--- config.mk ---
export PLATFORM = asap7
export DESIGN_NAME = drawing_mem_arbiter_flat
export DESIGN_NICKNAME = d
export VERILOG_FILES = /design/src/rtl/drawing_mem_arbiter_pkg.sv /design/src/rtl/drawing_mem_arbiter_if.sv /design/src/rtl/drawing_arb_rr_pick.sv /design/src/rtl/drawing_mem_arbiter.sv /design/src/flat_wrapper.sv
export SDC_FILE = /design/constraint.sdc
export NUM_CORES = 1
export LEC_CHECK = 0
export ABC_CLOCK_PERIOD_IN_PS = 430
export BUFFER_PORTS_ARGS = -buffer_cell BUFx2_ASAP7_75t_R
export CAP_MARGIN = 20
export CORE_AREA = 1 1 15.1 15.3
export CORNER = TC
export DETAILED_ROUTE_END_ITERATION = 12
export DIE_AREA = 0 0 16.1 16.3
export PLACE_DENSITY = 0.69
export SYNTH_ARGS = -nofsm -noshare
export SYNTH_HDL_FRONTEND = slang
export SYNTH_SLANG_ARGS = --single-unit
--- constraint.sdc ---
# times in ps, capacitances in fF
create_clock -name clk -period 430 [get_ports clk]
set_clock_uncertainty 5 [all_clocks]
set_input_delay 129 -clock clk [delete_from_list [all_inputs] [get_ports clk]]
set_output_delay 129 -clock clk [all_outputs]
set_load 5 [all_outputs]
--- src/rtl/drawing_mem_arbiter_pkg.sv ---
// Shared widths, FSM state type and reset values for the drawing memory arbiter.
// Optional client-0 priority mode is selected with DRAWING_ARB_PRIO0_EN.
package drawing_arb_pkg;

  localparam int ADDR_W  = 18;
  localparam int DATA_W  = 32;
  localparam int NBYTE_W = 4;

  typedef enum logic {
    ARB_IDLE,
    ARB_BUSY
  } arb_state_e;

  localparam logic               RST_RNW   = 1'b1;
  localparam logic [ADDR_W-1:0]  RST_ADDR  = '0;
  localparam logic [NBYTE_W-1:0] RST_NBYTE = 4'hf;
  localparam logic [DATA_W-1:0]  RST_DATA  = '0;

  function automatic int idx_w(int n);
    return (n > 1) ? $clog2(n) : 1;
  endfunction

endpackage

--- src/rtl/drawing_mem_arbiter_if.sv ---
// Client bundle plus drawing-engine memory port shared by the arbiter.
// slave = arbiter view, master = clients/driver view.
interface drawing_mem_arbiter_if #(
  parameter int NREQ = 4
);
  import drawing_arb_pkg::*;

  logic [NREQ-1:0]         req;
  logic [NREQ-1:0]         ack;
  logic [NREQ-1:0]         rnw;
  logic [NREQ*ADDR_W-1:0]  addr;
  logic [NREQ*NBYTE_W-1:0] nbyte;
  logic [NREQ*DATA_W-1:0]  data;
  logic [DATA_W-1:0]       rd_data;

  logic                    de_req;
  logic                    de_ack;
  logic                    de_rnw;
  logic [ADDR_W-1:0]       de_addr;
  logic [NBYTE_W-1:0]      de_nbyte;
  logic [DATA_W-1:0]       de_data;
  logic [DATA_W-1:0]       de_rd_data;

  modport slave (
    input  req, rnw, addr, nbyte, data,
    input  de_ack, de_rd_data,
    output ack, rd_data,
    output de_req, de_rnw, de_addr, de_nbyte, de_data
  );

  modport master (
    output req, rnw, addr, nbyte, data,
    output de_ack, de_rd_data,
    input  ack, rd_data,
    input  de_req, de_rnw, de_addr, de_nbyte, de_data
  );

endinterface

--- src/rtl/drawing_arb_rr_pick.sv ---
// Combinational round-robin picker: first set request after last, with wrap.
module drawing_arb_rr_pick
  import drawing_arb_pkg::*;
#(
  parameter  int NREQ = 4,
  localparam int IW   = idx_w(NREQ)
) (
  input  logic [NREQ-1:0] req_i,
  input  logic [IW-1:0]   last_i,
  output logic [IW-1:0]   win_o,
  output logic            valid_o
);

  logic [IW-1:0] ix;

  // Walk from farthest to nearest so the nearest hit overwrites.
  always_comb begin
    win_o   = '0;
    valid_o = 1'b0;
    ix      = '0;
    for (int k = NREQ; k >= 1; k--) begin
      ix = IW'((int'(last_i) + k) % NREQ);
      if (req_i[ix]) begin
        win_o   = ix;
        valid_o = 1'b1;
      end
    end
  end

endmodule

--- src/rtl/drawing_mem_arbiter.sv ---
// Round-robin arbiter sharing the drawing-engine memory port among NREQ clients.
// Define DRAWING_ARB_PRIO0_EN to give client 0 absolute priority.
module drawing_mem_arbiter
  import drawing_arb_pkg::*;
#(
  parameter int NREQ = 4
) (
  input logic                  clk,
  input logic                  rst,
  drawing_mem_arbiter_if.slave bus
);

  localparam int IW = idx_w(NREQ);

  arb_state_e         state_q;
  logic [IW-1:0]      grant_q;
  logic [IW-1:0]      last_q;
  logic               rnw_q;
  logic [ADDR_W-1:0]  addr_q;
  logic [NBYTE_W-1:0] nbyte_q;
  logic [DATA_W-1:0]  data_q;

  logic [NREQ-1:0]    rr_req;
  logic [IW-1:0]      pick_idx;
  logic               pick_vld;
  logic [IW-1:0]      sel_d;
  logic               sel_vld_d;
  logic               upd_last_d;
  logic               rnw_d;
  logic [ADDR_W-1:0]  addr_d;
  logic [NBYTE_W-1:0] nbyte_d;
  logic [DATA_W-1:0]  data_d;

  drawing_arb_rr_pick #(
    .NREQ (NREQ)
  ) u_pick (
    .req_i   (rr_req),
    .last_i  (last_q),
    .win_o   (pick_idx),
    .valid_o (pick_vld)
  );

`ifdef DRAWING_ARB_PRIO0_EN
  // Client 0 bypasses the pointer; the rest rotate among themselves.
  assign rr_req = {bus.req[NREQ-1:1], 1'b0};

  always_comb begin
    sel_d      = pick_idx;
    sel_vld_d  = pick_vld;
    upd_last_d = 1'b1;
    if (bus.req[0]) begin
      sel_d      = '0;
      sel_vld_d  = 1'b1;
      upd_last_d = 1'b0;
    end
  end
`else
  assign rr_req     = bus.req;
  assign sel_d      = pick_idx;
  assign sel_vld_d  = pick_vld;
  assign upd_last_d = 1'b1;
`endif

  always_comb begin
    rnw_d   = RST_RNW;
    addr_d  = RST_ADDR;
    nbyte_d = RST_NBYTE;
    data_d  = RST_DATA;
    for (int i = 0; i < NREQ; i++) begin
      if (sel_d == IW'(i)) begin
        rnw_d   = bus.rnw[i];
        addr_d  = bus.addr[i*ADDR_W +: ADDR_W];
        nbyte_d = bus.nbyte[i*NBYTE_W +: NBYTE_W];
        data_d  = bus.data[i*DATA_W +: DATA_W];
      end
    end
  end

  always_ff @(posedge clk or posedge rst) begin
    if (rst) begin
      state_q <= ARB_IDLE;
      grant_q <= '0;
      last_q  <= IW'(NREQ - 1);
      rnw_q   <= RST_RNW;
      addr_q  <= RST_ADDR;
      nbyte_q <= RST_NBYTE;
      data_q  <= RST_DATA;
    end else begin
      unique case (state_q)
        ARB_IDLE: begin
          if (sel_vld_d) begin
            state_q <= ARB_BUSY;
            grant_q <= sel_d;
            rnw_q   <= rnw_d;
            addr_q  <= addr_d;
            nbyte_q <= nbyte_d;
            data_q  <= data_d;
            if (upd_last_d) last_q <= sel_d;
          end
        end
        ARB_BUSY: begin
          if (bus.de_ack) state_q <= ARB_IDLE;
        end
        default: state_q <= ARB_IDLE;
      endcase
    end
  end

  // Ack follows de_ack with zero latency, steered to the latched grant.
  always_comb begin
    bus.ack = '0;
    if (state_q == ARB_BUSY && bus.de_ack) bus.ack[grant_q] = 1'b1;
  end

  assign bus.de_req   = (state_q == ARB_BUSY);
  assign bus.de_rnw   = rnw_q;
  assign bus.de_addr  = addr_q;
  assign bus.de_nbyte = nbyte_q;
  assign bus.de_data  = data_q;
  assign bus.rd_data  = bus.de_rd_data;

endmodule

--- src/flat_wrapper.sv ---
// flat-port wrapper written by rule: the top's interface ports become plain ports
module drawing_mem_arbiter_flat import drawing_arb_pkg::*;
#(
  parameter int NREQ = 4
)
  (clk, rst, bus_req, bus_rnw, bus_addr, bus_nbyte, bus_data, bus_de_ack, bus_de_rd_data, bus_ack, bus_rd_data, bus_de_req, bus_de_rnw, bus_de_addr, bus_de_nbyte, bus_de_data);
  drawing_mem_arbiter_if #(.NREQ(NREQ)) bus_i ();
  input logic clk;
  input logic rst;
  input wire logic [$bits(bus_i.req)-1:0] bus_req;
  input wire logic [$bits(bus_i.rnw)-1:0] bus_rnw;
  input wire logic [$bits(bus_i.addr)-1:0] bus_addr;
  input wire logic [$bits(bus_i.nbyte)-1:0] bus_nbyte;
  input wire logic [$bits(bus_i.data)-1:0] bus_data;
  input wire logic [$bits(bus_i.de_ack)-1:0] bus_de_ack;
  input wire logic [$bits(bus_i.de_rd_data)-1:0] bus_de_rd_data;
  output wire logic [$bits(bus_i.ack)-1:0] bus_ack;
  output wire logic [$bits(bus_i.rd_data)-1:0] bus_rd_data;
  output wire logic [$bits(bus_i.de_req)-1:0] bus_de_req;
  output wire logic [$bits(bus_i.de_rnw)-1:0] bus_de_rnw;
  output wire logic [$bits(bus_i.de_addr)-1:0] bus_de_addr;
  output wire logic [$bits(bus_i.de_nbyte)-1:0] bus_de_nbyte;
  output wire logic [$bits(bus_i.de_data)-1:0] bus_de_data;
  assign bus_i.req = bus_req;
  assign bus_i.rnw = bus_rnw;
  assign bus_i.addr = bus_addr;
  assign bus_i.nbyte = bus_nbyte;
  assign bus_i.data = bus_data;
  assign bus_i.de_ack = bus_de_ack;
  assign bus_i.de_rd_data = bus_de_rd_data;
  assign bus_ack = bus_i.ack;
  assign bus_rd_data = bus_i.rd_data;
  assign bus_de_req = bus_i.de_req;
  assign bus_de_rnw = bus_i.de_rnw;
  assign bus_de_addr = bus_i.de_addr;
  assign bus_de_nbyte = bus_i.de_nbyte;
  assign bus_de_data = bus_i.de_data;
  drawing_mem_arbiter #(.NREQ(NREQ)) u_core (.clk(clk), .rst(rst), .bus(bus_i));
endmodule
=== Word level (Yosys, flattened, before mapping) ===
Index checks and enable logic that the tools add are counted.

* Bits in registers: 60
* Bits of input ports: 259
* Output and inout port bits: 92
* Word-level logic and storage cells: 63

* Add/subtract/negate cells: 4
* $lt $le $gt $ge: 6
* Eq/ne operators: 3
* Multiplexer cells: 38
* Bitwise operators: 1
* Reduce and logical (&&, ||, !) cells: 4

{| class="wikitable"
|+ Operators by type and width
! operator !! number
|-
| 32-bit two-way mux || 4
|-
| 18-bit two-way mux || 4
|-
| 4-bit two-way mux || 5
|-
| 2-bit by 3-bit < comparator with 1-bit output, second input constant || 5
|-
| 1-bit two-way mux || 15
|-
| 1-bit binary-select mux with 2-bit select || 4
|-
| 2-bit two-way mux || 4
|-
| 2-bit by 1-bit adder with 2-bit output, second input constant || 2
|-
| 2-bit adder, second input constant || 2
|-
| 2-bit == test, second input constant || 2
|-
| 1-bit demux with 2-bit select || 1
|-
| 2-bit by 1-bit == test with 1-bit output, second input constant || 1
|-
| 2-bit by 1-bit greater-or-equal comparator with 1-bit output, second input constant || 1
|-
| 1-bit logical AND || 2
|-
| 2-bit zero test || 1
|-
| 1-bit case mux with 2 select lines || 1
|-
| 2-bit AND reduction || 1
|-
| 1-bit inverter || 1
|}

=== Logic depth before layout (Yosys ltp) ===
* Word-level depth: 12
* Depth in mapped cells: 8
* Mapped depth without buffers: 5

=== Hierarchy ===
A second synthesis with hierarchy kept.

* Cells, all modules: 566
* Area total of the unflattened synthesis: 90.294 µm²

{| class="wikitable"
|+ Modules (own cells, without submodules)
! module !! instances !! cells each !! area an instance (µm²) !! seq. area each (µm²)
|-
| drawing_mem_arbiter || 1 || 550 || 88.953 || 22.745
|-
| drawing_arb_rr_pick || 1 || 16 || 1.341 || 0.000
|}

=== Worst setup path after synthesis ===
OpenSTA, ideal clock, no wires.

* Path type: input to register
* Start point: input port bus_req[3]
* End point: register u_core.addr_q[11], in the netlist u_core.bus.de_addr[11]
* Setup time: 18.9 ps
* Arrival: 331.3 ps
* Data required time: 406.1 ps
* Setup slack: 74.8 ps
* Stages on the path: 8
* Path buffers: 3
* Path through: BUFx4f OR2x2 BUFx4f OA21x2 OAI22x1 BUFx3 AO32x1 OA22x2

* Cells in the longest elaborated chain, start to end: 11
* Elaborated cells between the ends (all ways): 25
* Classes of those cells: eq/ne: 3; mux: 20; reduce/logical: 2

{| class="wikitable"
|+ RTL lines
! element !! line !! text
|-
| start: declaration || flat_wrapper.sv:10 || <nowiki>input wire logic [$bits(bus_i.req)-1:0] bus_req;</nowiki>
|-
| 1-bit binary-select mux with 2-bit select || drawing_arb_rr_pick.sv:23 || <nowiki>if (req_i[ix]) begin</nowiki>
|-
| 1-bit two-way mux (not written as such) || drawing_arb_rr_pick.sv:23 ||
|-
| 2-bit two-way mux (4 in a row) || drawing_arb_rr_pick.sv:23 ||
|-
| 2-bit zero test || drawing_mem_arbiter.sv:70 || <nowiki>if (sel_d == IW'(i)) begin</nowiki>
|-
| 18-bit two-way mux (4 in a row) || drawing_mem_arbiter.sv:70 ||
|-
| end signal: assignment || drawing_mem_arbiter.sv:95 || <nowiki>addr_q <= addr_d;</nowiki>
|-
| end: declaration || drawing_mem_arbiter.sv:19 || <nowiki>logic [ADDR_W-1:0] addr_q;</nowiki>
|}

Several ways; a longest one is shown, not always the timed one. The select of a mux whose other input is x is not followed.
A chain may end at the register's enable or synchronous reset.

=== Worst setup path in the final report ===
* Start point: register u_core.state_q, in the netlist u_core.bus.de_req
* End point: output port bus_ack[0]

* Cells in the longest elaborated chain, start to end: 2

{| class="wikitable"
|+ RTL lines
! element !! line !! text
|-
| start: declaration || drawing_mem_arbiter.sv:15 || <nowiki>arb_state_e state_q;</nowiki>
|-
| start signal: assignment || drawing_mem_arbiter.sv:81 || <nowiki>state_q <= ARB_IDLE;</nowiki>
|-
| start signal: assignment || drawing_mem_arbiter.sv:92 || <nowiki>state_q <= ARB_BUSY;</nowiki>
|-
| start signal: assignment || drawing_mem_arbiter.sv:102 || <nowiki>if (bus.de_ack) state_q <= ARB_IDLE;</nowiki>
|-
| 1-bit logical AND || drawing_mem_arbiter.sv:112 || <nowiki>if (state_q == ARB_BUSY && bus.de_ack) bus.ack[grant_q] = 1'b1;</nowiki>
|-
| 4-bit two-way mux || drawing_mem_arbiter.sv:112 ||
|-
| end: declaration || flat_wrapper.sv:17 || <nowiki>output wire logic [$bits(bus_i.ack)-1:0] bus_ack;</nowiki>
|}

No other way between the ends.

==> impl_metrics.json <==
{
  "syn_area_per_cell_um2": 0.1284,
  "final_cell_mix": "BUFx2, AND2x2, INVx1",
  "grt_pass1_vias": 6267,
  "hold_path.class": "register to register",
  "vias": 6678,
  "power_density_mw_per_mm2": 15240,
  "maxCapViolCount": 0,
  "start_util_pct": 34.65,
  "async_flop_share_pct": 100.0,
  "slew_viol_final": 0,
  "finalSetupTns_ps": 0,
  "fillers": 1088,
  "setup_slack_ps": 56.26,
  "antenna_left": 0,
  "fp-row-count": 52,
  "port_buffers": 286,
  "die_y_um": 16.30,
  "grt.total_usage_pct": 9.826,
  "pin_count": 351,
  "cts_tree": "done",
  "drive_gt1_share_pct": 60.41,
  "finalCritPeriodShare_pct": 86.92,
  "cts_buffers": 9,
  "gp_congestion": 0.5664,
  "synth_top_cell_area_share_pct": 33.30,
  "core_um2": 197.1,
  "setup_viol": 0,
  "start_kind": "register",
  "end_kind": "primary output",
  "rsz0062_at_grt": "false",
  "dieArea_um2": 262.4,
  "die_width_um": 16.10,
  "clk_latency_ps": 62,
  "ys_seq_area_share_pct": 33.30,
  "yosys.area.top_type": "DFFASRHQNx1",
  "overflow": 0,
  "fmax_ghz": 2.676,
  "drt_wl_total_mm": 2.185,
  "synth_warnings": 1,
  "routedWlPerCell_um": 2.337,
  "synthDistinctLibCells": 27,
  "place_hpwl_mm": 1.709,
  "dr.pass1.iters": 4,
  "area_growth_pct": 34.73,
  "wl_m3_um": 869,
  "root_buffer": "BUFx4",
  "route.m4.wl_um": 336,
  "total_power_mw": 1.402,
  "synth_seq_cells": 60,
  "fin_crit_ps": 373.7,
  "cts.sinks": 60,
  "layout_commonest_cell": "BUFx2",
  "crit_required_ps": 296,
  "ir_drop_mv": 4.273,
  "outcome": "completed",
  "netlist_top_cells_area": "DFFASRHQNx1, AND2x2, OA22x2",
  "grt_pass1_wl_mm": 3.278,
  "cts_buffer_depth": 2,
  "htreeDepth": 3,
  "fin_nets": 1087,
  "cts_setup_buffers": 0,
  "critPathMaxFanout": 4,
  "hold_slack_ps": 52.03,
  "wl_m2_um": 789,
  "drc": 0,
  "clkTransAtPathRegs_ps": 22,
  "drt-initial-drc-count": 181,
  "finalHoldViolCount": 0,
  "synthCells": 532,
  "crit_type": "register to primary output",
  "grt_max_degree": 36,
  "relSlewSlack_pct": 57.02,
  "dpl_worst_slack_ps": 29.99,
  "antenna_cells": 0,
  "ctsHoldBuffers": 0,
  "ctsResizeCount": 0,
  "drt-vias-per-instance": 7.142,
  "syn_area_um2": 68.29,
  "p_leak_nw": 64.72,
  "arrival_ps": 240,
  "worst_slew_pin_slew_ps": 137.5,
  "synth_flop_cell": "DFFASRHQNx1"
}
-- routing by layer --
layer	vias to the layer above	track usage, %	part of all wire [%]
M1	2416	-	-
M2	3405	21.71	36
M6	0	0.1669	0.092
M7	-	0	0
M4	201	5.365	15
M5	12	4.819	8.6
M3	644	16.86	40
-- flip-flops by register name, summed over array words and instances (netlist names) --
register	cells
u_core.bus.de_addr	18
u_core.grant_q	2
u_core.bus.de_rnw	1
u_core.bus.de_nbyte	4
u_core.last_q	2
u_core.bus.de_req	1
u_core.bus.de_data	32
-- worst max-delay path: stages (launching register included) --
cell	delay [ps]
DFFASRHQNx1	70
INVx1	27
AND2x2	27
AND3x1	25
BUFx2	28
-- through the flow --
step	utilization [%]	std cells	area [µm²]
after CTS	46.68	935	92.01
after detailed placement	45.78	921	90.24
after global routing	46.68	935	92.01
final	46.68	935	92.01
after global placement	45.78	921	90.24
after floorplan	-	591	70.87
-- cell usage after synthesis, drive strengths merged, types with 2 or more instances --
cell and instances:
AO221 29, OA22 43, NOR2 4, BUF 81, AND2 80, AND3 4
AO32 45, OA21 38, DFFASRHQN 60, AO21 24, AOI21 3, OA211 6
OAI22 4, OAI21 3, NAND2 15, INV 75, OR3 3, AOI221 2
OR2 2, AO222 8
-- power breakdown --
| group | switching [mW] | leakage [nW] | internal, mW |
|---|---|---|---|
| clock | 0.0598 | 2.30 | 0.0766 |
| combinational | 0.497 | 51.4 | 0.421 |
| sequential | 0.0452 | 11.0 | 0.303 |
-- cell type report --
class / count / area (µm²) / area share (%)
clock buffers: 14 / 1.779 / 1.933
inverters: 75 / 3.295 / 3.581
multi-input cells: 315 / 35.39 / 38.46
flip-flops and latches: 60 / 22.74 / 24.72
well taps: 104 / 3.033 / 3.296
tie cells: 60 / 2.624 / 2.852
repair buffers: 307 / 23.15 / 25.16
-- final timing paths --
check / from / to / slack (ps) / cells after the start
max reg2reg: u_core.last_q[1] / u_core.bus.de_addr[11] / 79 / 5
min reg2reg: u_core.bus.de_nbyte[0] / u_core.bus.de_nbyte[0] / 52 / 1
min: u_core.bus.de_nbyte[0] / u_core.bus.de_nbyte[0] / 52 / 1
max in group asynchronous: rst / u_core.bus.de_nbyte[1] / 229 / 3
max: u_core.bus.de_req / bus_ack[0] / 56 / 4
min in group asynchronous: rst / u_core.bus.de_addr[4] / 92 / 2
-- logic make-up after synthesis --
logic type / after synthesis / synth area share [%]
AO/OA/AOI/OAI: 205 / 37.38
buffers and inverters: 156 / 14.84
flip-flops: 60 / 33.30
other: 1 / 0.06405
AND/OR/NAND/NOR: 110 / 14.41
Power figures use the tool's default switching activity.
